File: src/rtl/retire_selfcheck_monitor_pkg.sv
// Shared definitions for the retirement self-check monitor.
// Holds the program-memory size used for the default retire limit, the NOP
// encoding used as the default end-of-test sentinel, the FSM state type, the
// shadow-register bundle and the helper that forms the reported fail value.
package retire_selfcheck_monitor_pkg;

  localparam int unsigned PROGRAM_MEMORY_SIZE_WORDS = 1024;

  // addi x0, x0, 0
  localparam logic [31:0] NOP_INSTR = 32'h0000_0013;

  typedef enum logic [1:0] {
    StRun,
    StPass,
    StFail,
    StTimeout
  } mon_state_e;

  typedef struct packed {
    logic [31:0] check;
    logic [31:0] testid;
    logic [31:0] cmp_a;
    logic [31:0] cmp_b;
  } shadow_t;

  // A non-zero check register takes precedence; otherwise the failure came
  // from the compare pair and the XOR shows which bits disagree.
  function automatic logic [31:0] fail_syndrome(input shadow_t s);
    return (s.check != 32'd0) ? s.check : (s.cmp_a ^ s.cmp_b);
  endfunction

endpackage

File: src/rtl/retire_watchdog.sv
// Retire watchdog: counts cycles since the last retire while enabled.
// Ports:
//   clk      clock
//   reset    synchronous, active-high
//   enable   count only while the monitor is running; frozen otherwise
//   clear    retire seen this cycle, restarts the count
//   expired  the count reaches MAX_CPI at the coming edge with no retire
module retire_watchdog
  import retire_selfcheck_monitor_pkg::*;
#(
  parameter int unsigned MAX_CPI = 16
) (
  input  logic clk,
  input  logic reset,
  input  logic enable,
  input  logic clear,
  output logic expired
);

  localparam int unsigned CntW = $clog2(MAX_CPI + 1);

  logic [CntW-1:0] cnt_q, cnt_d;

  always_comb begin
    cnt_d = cnt_q;
    if (enable) begin
      if (clear) begin
        cnt_d = '0;
      end else if (cnt_q != CntW'(MAX_CPI)) begin
        cnt_d = cnt_q + CntW'(1);
      end
    end
  end

  // A retire in the cycle the limit would be reached wins over the timeout.
  assign expired = enable && !clear && (cnt_q == CntW'(MAX_CPI - 1));

  always_ff @(posedge clk) begin
    if (reset) begin
      cnt_q <= '0;
    end else begin
      cnt_q <= cnt_d;
    end
  end

endmodule

File: src/rtl/retire_selfcheck_monitor.sv
// Retirement self-check monitor for the multi-cycle RISC-V core.
// Shadows the check, test-id and compare registers from the writeback port and
// checks them one cycle after each retire. The run ends in PASS (sentinel or
// retire limit), FAIL (check non-zero or compare mismatch) or TIMEOUT (no
// retire for MAX_CPI cycles); final states hold until reset.
// Ports:
//   clk, reset                    clock, synchronous active-high reset
//   retire_valid/pc/instr         retirement pulse with PC and instruction word
//   wb_en/wb_addr/wb_data         register-file writeback
//   done/pass/fail/timeout        sticky status (done = any final state)
//   fail_test_id/fail_pc          test id and PC captured at FAIL or TIMEOUT
//   fail_value                    check value, or A XOR B for a compare failure
//   retired_count                 retires checked while running, saturating
module retire_selfcheck_monitor
  import retire_selfcheck_monitor_pkg::*;
#(
  parameter int unsigned CHECK_REG  = 31,
  parameter int unsigned TESTID_REG = 1,
  parameter int unsigned CMP_A_REG  = 2,
  parameter int unsigned CMP_B_REG  = 29,
  parameter bit          CMP_EN     = 1'b1,
  parameter logic [31:0] SENTINEL   = NOP_INSTR,
  parameter int unsigned MAX_INSTR  = PROGRAM_MEMORY_SIZE_WORDS - 1,
  parameter int unsigned MAX_CPI    = 16,
  parameter int unsigned CNT_W      = 16
) (
  input  logic             clk,
  input  logic             reset,
  input  logic             retire_valid,
  input  logic [31:0]      retire_pc,
  input  logic [31:0]      retire_instr,
  input  logic             wb_en,
  input  logic [4:0]       wb_addr,
  input  logic [31:0]      wb_data,
  output logic             done,
  output logic             pass,
  output logic             fail,
  output logic             timeout,
  output logic [31:0]      fail_test_id,
  output logic [31:0]      fail_pc,
  output logic [31:0]      fail_value,
  output logic [CNT_W-1:0] retired_count
);

  mon_state_e       state_q, state_d;
  logic             chk_valid_q, chk_valid_d;
  logic [31:0]      chk_pc_q, chk_pc_d;
  logic [31:0]      chk_instr_q, chk_instr_d;
  shadow_t          shadow_q, shadow_d;
  logic [CNT_W-1:0] count_q, count_d;
  logic [31:0]      fail_test_id_q, fail_test_id_d;
  logic [31:0]      fail_pc_q, fail_pc_d;
  logic [31:0]      fail_value_q, fail_value_d;

  logic             running;
  logic             wb_hit;
  logic             check_err;
  logic             wd_expired;
  logic [CNT_W:0]   count_plus1;

  assign running     = (state_q == StRun);
  assign wb_hit      = running && wb_en && (wb_addr != 5'd0);
  assign check_err   = (shadow_q.check != 32'd0) ||
                       (CMP_EN && (shadow_q.cmp_a != shadow_q.cmp_b));
  // One bit wider so the limit compare is exact even at the saturation point.
  assign count_plus1 = {1'b0, count_q} + (CNT_W + 1)'(1);

  retire_watchdog #(
    .MAX_CPI (MAX_CPI)
  ) u_watchdog (
    .clk     (clk),
    .reset   (reset),
    .enable  (running),
    .clear   (retire_valid),
    .expired (wd_expired)
  );

  // Stage 0 capture and shadow update. chk_pc_q only moves on a retire, so it
  // doubles as the last retired PC reported on timeout.
  always_comb begin
    chk_valid_d = running && retire_valid;
    chk_pc_d    = chk_pc_q;
    chk_instr_d = chk_instr_q;
    if (chk_valid_d) begin
      chk_pc_d    = retire_pc;
      chk_instr_d = retire_instr;
    end

    shadow_d = shadow_q;
    if (wb_hit && (wb_addr == 5'(CHECK_REG)))  shadow_d.check  = wb_data;
    if (wb_hit && (wb_addr == 5'(TESTID_REG))) shadow_d.testid = wb_data;
    if (wb_hit && (wb_addr == 5'(CMP_A_REG)))  shadow_d.cmp_a  = wb_data;
    if (wb_hit && (wb_addr == 5'(CMP_B_REG)))  shadow_d.cmp_b  = wb_data;
  end

  // Stage 1: shadows already hold the retire-cycle writeback; writebacks in
  // this cycle land at the next edge and belong to the next instruction.
  always_comb begin
    state_d        = state_q;
    count_d        = count_q;
    fail_test_id_d = fail_test_id_q;
    fail_pc_d      = fail_pc_q;
    fail_value_d   = fail_value_q;

    unique case (state_q)
      StRun: begin
        if (chk_valid_q) begin
          if (!(&count_q)) begin
            count_d = count_plus1[CNT_W-1:0];
          end
          if (check_err) begin
            state_d        = StFail;
            fail_test_id_d = shadow_q.testid;
            fail_pc_d      = chk_pc_q;
            fail_value_d   = fail_syndrome(shadow_q);
          end else if (chk_instr_q == SENTINEL) begin
            state_d = StPass;
          end else if (count_plus1 == (CNT_W + 1)'(MAX_INSTR)) begin
            state_d = StPass;
          end
        end else if (wd_expired) begin
          state_d        = StTimeout;
          fail_test_id_d = shadow_q.testid;
          fail_pc_d      = chk_pc_q;
        end
      end
      StPass, StFail, StTimeout: begin
      end
    endcase
  end

  always_ff @(posedge clk) begin
    if (reset) begin
      state_q        <= StRun;
      chk_valid_q    <= 1'b0;
      chk_pc_q       <= '0;
      chk_instr_q    <= '0;
      shadow_q       <= '0;
      count_q        <= '0;
      fail_test_id_q <= '0;
      fail_pc_q      <= '0;
      fail_value_q   <= '0;
    end else begin
      state_q        <= state_d;
      chk_valid_q    <= chk_valid_d;
      chk_pc_q       <= chk_pc_d;
      chk_instr_q    <= chk_instr_d;
      shadow_q       <= shadow_d;
      count_q        <= count_d;
      fail_test_id_q <= fail_test_id_d;
      fail_pc_q      <= fail_pc_d;
      fail_value_q   <= fail_value_d;
    end
  end

  assign pass          = (state_q == StPass);
  assign fail          = (state_q == StFail);
  assign timeout       = (state_q == StTimeout);
  assign done          = (state_q != StRun);
  assign fail_test_id  = fail_test_id_q;
  assign fail_pc       = fail_pc_q;
  assign fail_value    = fail_value_q;
  assign retired_count = count_q;

endmodule

File: config.mk
export PLATFORM = ihp-sg13g2
export DESIGN_NAME = retire_selfcheck_monitor
export DESIGN_NICKNAME = d
export VERILOG_FILES = /design/src/rtl/retire_selfcheck_monitor_pkg.sv /design/src/rtl/retire_watchdog.sv /design/src/rtl/retire_selfcheck_monitor.sv
export SDC_FILE = /design/constraint.sdc
export NUM_CORES = 1
export LEC_CHECK = 0
export ABC_CLOCK_PERIOD_IN_PS = 3700
export BUFFER_PORTS_ARGS = -buffer_cell sg13g2_buf_1
export CORE_MARGIN = 20
export CORE_UTILIZATION = 50
export DETAILED_ROUTE_END_ITERATION = 16
export PLACE_DENSITY = 0.84
export SYNTH_ARGS = -nofsm -noshare
export SYNTH_HDL_FRONTEND = slang
export SYNTH_SLANG_ARGS = --single-unit
File: constraint.sdc
create_clock -name clk -period 3.7 [get_ports clk]
set_input_delay 0.37 -clock clk [delete_from_list [all_inputs] [get_ports clk]]
set_output_delay 0.37 -clock clk [all_outputs]
set_load 0.05 [all_outputs]
Word-level counts from Yosys, hierarchy flattened
Index checks and enable logic that the tools add are counted.

storage, ports and cells
  logic and storage cells = 68
  input bits = 105
  output and inout port bits = 116
  register bits = 312

operators by class
  add/sub/neg operators = 2
  equal/unequal tests = 14
  bitwise operators = 2
  mux-type cells = 14
  reductions and logical operators = 23

operators with widths
  kind                                                                      count
  32-bit two-way mux                                                        7
  32-bit by 5-bit equality test with 1-bit output (second input constant)   1
  32-bit != test                                                            1
  32-bit nonzero test                                                       1
  32-bit bitwise XOR                                                        1
  16-bit by 1-bit adder with 17-bit output (second input constant)          1
  17-bit by 10-bit equality test with 1-bit output (second input constant)  1
  16-bit AND reduction                                                      1
  3-bit AND reduction                                                       4
  5-bit equality test (second input constant)                               2
  2-bit two-way mux                                                         5
  5-bit two-way mux                                                         2
  1-bit logical AND                                                         9
  2-bit nonzero test                                                        3
  5-bit by 1-bit adder with 5-bit output (second input constant)            1
  5-bit by 1-bit equality test with 1-bit output (second input constant)    1
  5-bit by 2-bit equality test with 1-bit output (second input constant)    1
  5-bit by 4-bit equality test with 1-bit output (second input constant)    1
  5-bit != test (second input constant)                                     1
  5-bit nonzero test                                                        1
  2-bit equality test (second input constant)                               2
  4-bit by 1-bit != test with 1-bit output (second input constant)          1
  2-bit by 1-bit equality test with 1-bit output (second input constant)    1
  2-bit zero test                                                           1
  other kinds (5)                                                           5

Longest topological paths before layout
Gate-level depths: netlist of run 1.

  word-level depth = 6
  gate-level depth with buffers = 9
  depth with buffers taken out = 6

Modules after synthesis
A second synthesis of run 1 with hierarchy kept.

unflattened totals
  cell total of the unflattened synthesis = 1564
  area total of the unflattened synthesis = 26726.0 um^2

by module, submodules not included
  module                    area an instance (um^2)  cells each  times used
  retire_selfcheck_monitor  26212.6                  1530        1
  retire_watchdog           513.4                    34          1

Worst setup path after synthesis of run 1
No wires, ideal clock.

  kind = register -> register
  start point = reg count_q[3], in the netlist retired_count[3]
  end point = reg count_q[14], in the netlist retired_count[14]
  setup slack = 2.314 ns
  setup time = 0.125 ns
  path buffers = 1
  arrival = 1.261 ns
  clock period less this slack = 1.386 ns
  stages on the path, launching flop included = 8
  path through = dfrbpq_1 > nand3_1 > buf_1 > or3_1 > nor4_1 > nand3_1 > nor2_1 > nor3_1

between the ends
  word-level cells in the longest chain between the ends = 3

ends and longest elaborated chain
  element                                                                                           line                             RTL
  start, declared                                                                                   retire_selfcheck_monitor.sv:50   logic [CNT_W-1:0] count_q, count_d;
  start signal, assigned                                                                            retire_selfcheck_monitor.sv:149  count_q <= count_d;
  parallel branches: the longest is 3 deep, another holds 16-bit by 1-bit adder with 17-bit output  n/a

Parallel ways; which one is timed is not known.
A chain may end at the register's enable or synchronous reset.

Worst setup path in the final report of run 1
  start point = reg shadow_q[35] (netlist name)
  end point = reg fail_pc_q[10], in the netlist fail_pc[10]

between the ends
  word-level cells in the longest chain between the ends = 4

ends and longest elaborated chain
  element                                                    line                             RTL
  start, declared                                            retire_selfcheck_monitor.sv:49   shadow_t shadow_q, shadow_d;
  start signal, assigned                                     retire_selfcheck_monitor.sv:148  shadow_q <= shadow_d;
  32-bit != test                                             retire_selfcheck_monitor.sv:64   (CMP_EN && (shadow_q.cmp_a != shadow_q.cmp_b));
  1-bit logical OR                                           retire_selfcheck_monitor.sv:63   assign check_err = (shadow_q.check != 32'd0) ||
  2-bit by 1-bit != test with 1-bit output (no source line)  n/a
  3-bit AND reduction (no source line)                       n/a
  end signal, assigned                                       retire_selfcheck_monitor.sv:151  fail_pc_q <= fail_pc_d;
  end, declared                                              retire_selfcheck_monitor.sv:52   logic [31:0] fail_pc_q, fail_pc_d;

Every way passes these cells.

==> metrics.txt, run 1 <==
clock latency on the worst-skew pair ~0.31 ns; cell with the most instances after synthesis nand2_1; Metal2 Routed Length 31.2 mm; syn_area_per_cell 17.2 sq um; critical path arrival 2.35 ns; final hold slack ~0.23 ns; Clock Sinks roughly 310; Num CTS Buffers 48; Max Transition Viols Final 0; sequential area share after synthesis 0.572; GR Util All Layers 0.100; share of cells above drive strength 1 0.0248; DR WL Metal3 23.0 mm; Period minus WS final between 2 and 2.5 ns; nets@finish approximately 2300; row cnt 60; Synth area leaders dfrbpq_1 (57%), nand2_1 (11%), a21oi_1 (7.9%), nor2b_1 (5.5%), mux2_1 (4.3%); TAP cells 0; core area 52400 sq um; Metal4 wire length 2.65 mm; Post-synth top flop dfrbpq_1; max-fanout violation count 0; Util after Layout 0.625; max frequency ~460 MHz; P_leak 1390 nW; Post-DP HPWL roughly 46 mm; Worst Path Max Fanout 8; pwr dens between 200 and 250 nW/um^2; setup TNS 0 ns; clock buffer depth 3; number of DRC markers in iteration 0 roughly 710; Synth top area share 0.572; Req. time, crit path between 3 and 4 ns; CTS clk-pin slew, worst paths ~0.03 ns; final wirelength 56.9 mm; CTS H-tree lvls 3; setup slack after layout between 1.5 and 2 ns; drt drc 0; Initial Util 0.510; max-cap violations 0; Post-Syn Area ~27000 sq um; register area around 15000 sq um; vias in the first global route roughly 12000; cells after synthesis 1557; Via-to-Cell Ratio 5.64; Hold Crit Class in -> reg; antenna-violating nets left 0; most frequent cells after synthesis nand2_1 (398), dfrbpq_1 (312), a21oi_1 (232); Worst VDD drop roughly 9.6 mV; Critical Path End Type register; Vias approximately 12000; Max Clock Skew roughly 0.010 ns; Setup crit start kind register; headroom to the max-slew limit 0.798; post-CTS resize count 0; fin crit share 0.584; P&R area growth vs syn 22.5%; setup violators final 0; DR pass1 iterations 4; unrepaired setup endpoints after global routing no; cell taking the most area after synthesis dfrbpq_1; outcome finished clean; die outline area 73500 sq um; n_diodes 0; IO Count approximately 220; post-CTS setup buffer count 0; largest net degree at the start of global routing 9; Port Buffer Count 220; GRT overflow 0; root buffer cell buf_8; multi-input logic area 10300 sq um; dpl ws 1.59 ns; DIE WIDTH approximately 270 microns; CTS hold repair buffers 0; wire length per cell 26.2 microns; #FFs+latches synth 312; first-pass GRT wire length between 80 and 90 mm; Die Span Y around 270 microns; final hold vios 0; routability cong. 0.526; worst slew pin tran about 0.51 ns; final-layout fill cell count 2632; initial antenna violation count 0; critical path type reg -> reg; YS warnings 1; CTS tree built; Yosys cell types 29
[cell type report]
cell class / count / area share
Tie cell: 312 / 0.0692
Inverter: 15 / 0.00249
Clock buffer: 49 / 0.0619
Timing Repair Buffer: 378 / 0.0839
Multi-Input combinational cell: 1109 / 0.315
Sequential cell: 312 / 0.467
[cell families after synthesis]
family                    Yosys count  synth area share
and+or+nand+nor                   723             0.224
other                               1          0.000272
DFF                               312             0.572
muxes                              64            0.0435
xor gates and xnor gates           45            0.0244
buffers and inverters             135            0.0414
AOI/OAI and AO/OA                 277            0.0947
[placed cells by master (no fill, tap or decap)]
cell type / count
nand2_1: 398
buf_1: 376
dfrbpq_1: 312
tiehi: 312
a21oi_1: 232
nor2b_1: 162
nor4_1: 64
mux2_1: 64
buf_16: 40
o21ai_1: 39
xor2_1: 37
nand2b_1: 31
nor2_1: 28
inv_1: 15
nand4_1: 10
nor3_1: 9
buf_8: 9
nand3_1: 8
xnor2_1: 8
and2_1: 3
or4_1: 3
nor3_2: 3
a22oi_1: 3
a21o_1: 2
and4_1: 2
buf_2: 2
or3_1: 1
and3_1: 1
a221oi_1: 1
[registers in the layout, indices dropped and copies added, names as in the netlist]
name / flops
shadow_q: 128
fail_pc: 32
retired_count: 16
chk_pc_q: 32
chk_instr_q: 32
u_watchdog.cnt_q: 5
fail_test_id: 32
chk_valid_q: 1
fail_value: 32
state_q: 2
[per-stage QoR]
step / total power [mW] / cell area (sq um) / cells
finish: 7.89 / 32700 / 2175
global route: 8.08 / 32700 / 2175
CTS: 7.90 / 32700 / 2175
detailed placement: 5.21 / 30700 / 2126
global placement: 5.19 / 30700 / 2126
floorplan: 5.06 / 29000 / 1868
[report_power, final]
part	switching (mW)	internal, mW
clock network	0.958	1.74
logic	0.335	0.149
registers	0.0282	4.67
[worst paths after layout]
check | endpoint | depth (start not counted) | startpoint | slack, ns
worst max register to register | fail_pc[10] | 9 | shadow_q[35] | 1.54
worst min register to register | shadow_q[72] | 2 | shadow_q[72] | 0.29
worst min-delay path | chk_instr_q[8] | 3 | retire_instr[8] | 0.23
worst max-delay path | fail_pc[10] | 9 | shadow_q[35] | 1.54
[critical path, stage by stage, from the launching register on]
cell,delay (ns)
dfrbpq_1,0.19
xor2_1,0.15
nor4_1,0.24
nand4_1,0.19
nor3_2,0.24
a21oi_1,0.19
buf_1,0.20
buf_1,0.21
buf_1,0.23
mux2_1,0.18
[layer usage]
layer   global-route usage  vias to the layer above  part of all wire
Metal4             0.00342                        0             0.047
Metal3               0.142                      351              0.40
Metal5                   0                        -                 0
Metal2               0.268                     5571              0.55
Metal1                   -                     6354                 -
No activity file was read; power rests on OpenSTA's default activity.
==> run 2: changes to the inputs <==
Settings changed: ABC_CLOCK_PERIOD_IN_PS 3700 to 2090.
Clock period 3.7 ns to 2.09 ns, I/O delays scaled along.
==> run 2 against run 1 <==
Register-to-register slack worse by 1.4 ns. Final cell count is 0.92% higher. Count of clock-buffer cells in the layout stayed put. Die area stayed put. Hold slack worse by 0.16 ns. Power is 77% higher. Worst setup slack worse by 1.4 ns. Combinational power is 80% higher. Critical path depth stayed put. Maximum frequency is 8.6% higher. Clock power is 77% higher. Sequential share of layout area is 0.27 points lower. Critical path type unchanged.
==> metrics.txt, run 2 (synthesis results as in run 1) <==
IO Count 221 (unchanged); vias in the first global route 12400 (+1.7%); critical path type reg -> reg; antenna-violating nets left 0 (unchanged); post-layout instance count excluding filler cells 2195 (+0.92%); Clock Sinks 312 (unchanged); final wirelength 57.3 mm (+0.60%); core area 52400 sq um (unchanged); Worst VDD drop 6.18 mV (-36%); Vias 12300 (+0.20%); Max Transition Viols Final 0 (unchanged); n_diodes 0 (unchanged); routability cong. 0.541 (+2.7%); Hold Crit Class in -> reg; Via-to-Cell Ratio 5.60 (-0.71%); Post-DP HPWL 46.3 mm (+1.6%); GRT overflow 0 (unchanged); Initial Util 0.510 (unchanged); max-fanout violation count 0 (unchanged); GR Util All Layers 0.101 (+0.000638); wire length per cell 26.1 microns (-0.31%); P_leak 1380 nW (-1.3%); critical path arrival 2.17 ns (-0.18 ns); die outline area 73500 sq um (unchanged); Critical Path End Type register; unrepaired setup endpoints after global routing no; number of DRC markers in iteration 0 786 (+10%); CTS hold repair buffers 0 (unchanged); DR pass1 iterations 4 (unchanged); headroom to the max-slew limit 0.833 (+0.0354); Setup crit start kind register; setup slack after layout 0.101 ns (-1.44 ns); multi-input logic area 10300 sq um (unchanged); fin crit share 0.952 (+0.368); final hold vios 0 (unchanged); clock latency on the worst-skew pair 0.31 ns (about the same); max-cap violations 0 (unchanged); final-layout fill cell count 2665 (+1.3%); Max Clock Skew 0.00758 ns (-0.00276 ns); dpl ws 0.215 ns (-1.37 ns); largest net degree at the start of global routing 9 (unchanged); TAP cells 0 (unchanged); Worst Path Max Fanout 8 (unchanged); worst slew pin tran 0.418 ns (-0.0888 ns); Req. time, crit path 2.27 ns (-1.62 ns); # placed instances 2146 (+0.94%); Die Span Y 271 microns (unchanged); CTS clk-pin slew, worst paths 0.03 ns (about the same); commonest cells after routing, fill and taps aside nand2_1 (398), buf_1 (384), dfrbpq_1 (312), tiehi (312), a21oi_1 (232); CTS tree built; Port Buffer Count 220 (unchanged); outcome finished clean; first-pass GRT wire length 87.3 mm (+0.71%); commonest non-fill, non-tap cell in the layout nand2_1; register area 15300 sq um (unchanged); Num CTS Buffers 48 (unchanged); post-CTS setup buffer count 0 (unchanged); max FFs per register 128 (unchanged); setup TNS 0 ns (unchanged); DIE WIDTH 271 microns (unchanged); max frequency 503 MHz (+8.6%); total power 14.0 mW (+77%); Biggest register shadow_q; post-CTS resize count 0 (unchanged); setup violators final 0 (unchanged); clock buffer depth 3 (unchanged); pwr dens 424 nW/um^2 (+76%); CTS H-tree lvls 3 (unchanged); drt drc 0 (unchanged); P&R area growth vs syn 23.2%; share of cells above drive strength 1 0.0301 (+0.00524); Period minus WS final 1.99 ns (-0.170 ns); row cnt 60 (unchanged); root buffer cell buf_8; nets@finish 2301 (+0.88%); initial antenna violation count 0 (unchanged)
run 2: cell types whose count changed in the layout (fill, tap and decap cells not counted):
cell   previous run  this run
buf_8             9        10
buf_1           376       384
buf_2             2        11
buf_4             0         2
run 2: path summary, 6_finish.rpt:
path,startpoint,to,slack (ns),depth (start not counted)
hold / removal,retire_instr[13],chk_instr_q[13],0.07,3
setup / recovery,shadow_q[2],fail_value[11],0.10,9
hold reg to reg,shadow_q[65],shadow_q[65],0.29,2
setup reg to reg,shadow_q[2],fail_value[11],0.10,9
run 2: report_power, final:
| group | internal [mW] | switching, mW | total (mW) |
|---|---|---|---|
| logic | 0.276 | 0.597 | 0.873 |
| registers | 8.27 | 0.0495 | 8.32 |
| clock network | 3.09 | 1.68 | 4.77 |
| total | 11.6 | 2.33 | 14.0 |
run 2: final cells by class:
cell class                      instances  share of cell area
Sequential cell                       312               0.464
Inverter                               15             0.00248
Tie cell                              312              0.0688
Multi-Input combinational cell       1109               0.314
Clock buffer                           49              0.0616
Timing Repair Buffer                  398              0.0893
run 2: routing by layer:
| layer | global-route usage | wire (microns) |
|---|---|---|
| Metal5 | 0 | 0 |
| Metal4 | 0.00448 | 2310 |
| Metal3 | 0.142 | 22800 |
| Metal2 | 0.270 | 32200 |
run 2: per-stage QoR:
| stage | instance area, sq um | util | hold WS (ns) |
|---|---|---|---|
| floorplan | 29000 | - | 0.276 |
| global placement | 30900 | 0.590 | 0.283 |
| detailed placement | 30900 | 0.590 | 0.286 |
| CTS | 32900 | 0.629 | 0.0417 |
| global route | 32900 | 0.629 | 0.0364 |
| finish | 32900 | 0.629 | 0.0716 |
run 2: worst max-delay path, stage by stage (launching register included):
cell and delay [ns]:
dfrbpq_1 0.19, xor2_1 0.17, nor4_1 0.25, nand4_1 0.23
nor3_2 0.26, buf_1 0.20, buf_1 0.20, buf_1 0.20
o21ai_1 0.11, nand2b_1 0.06
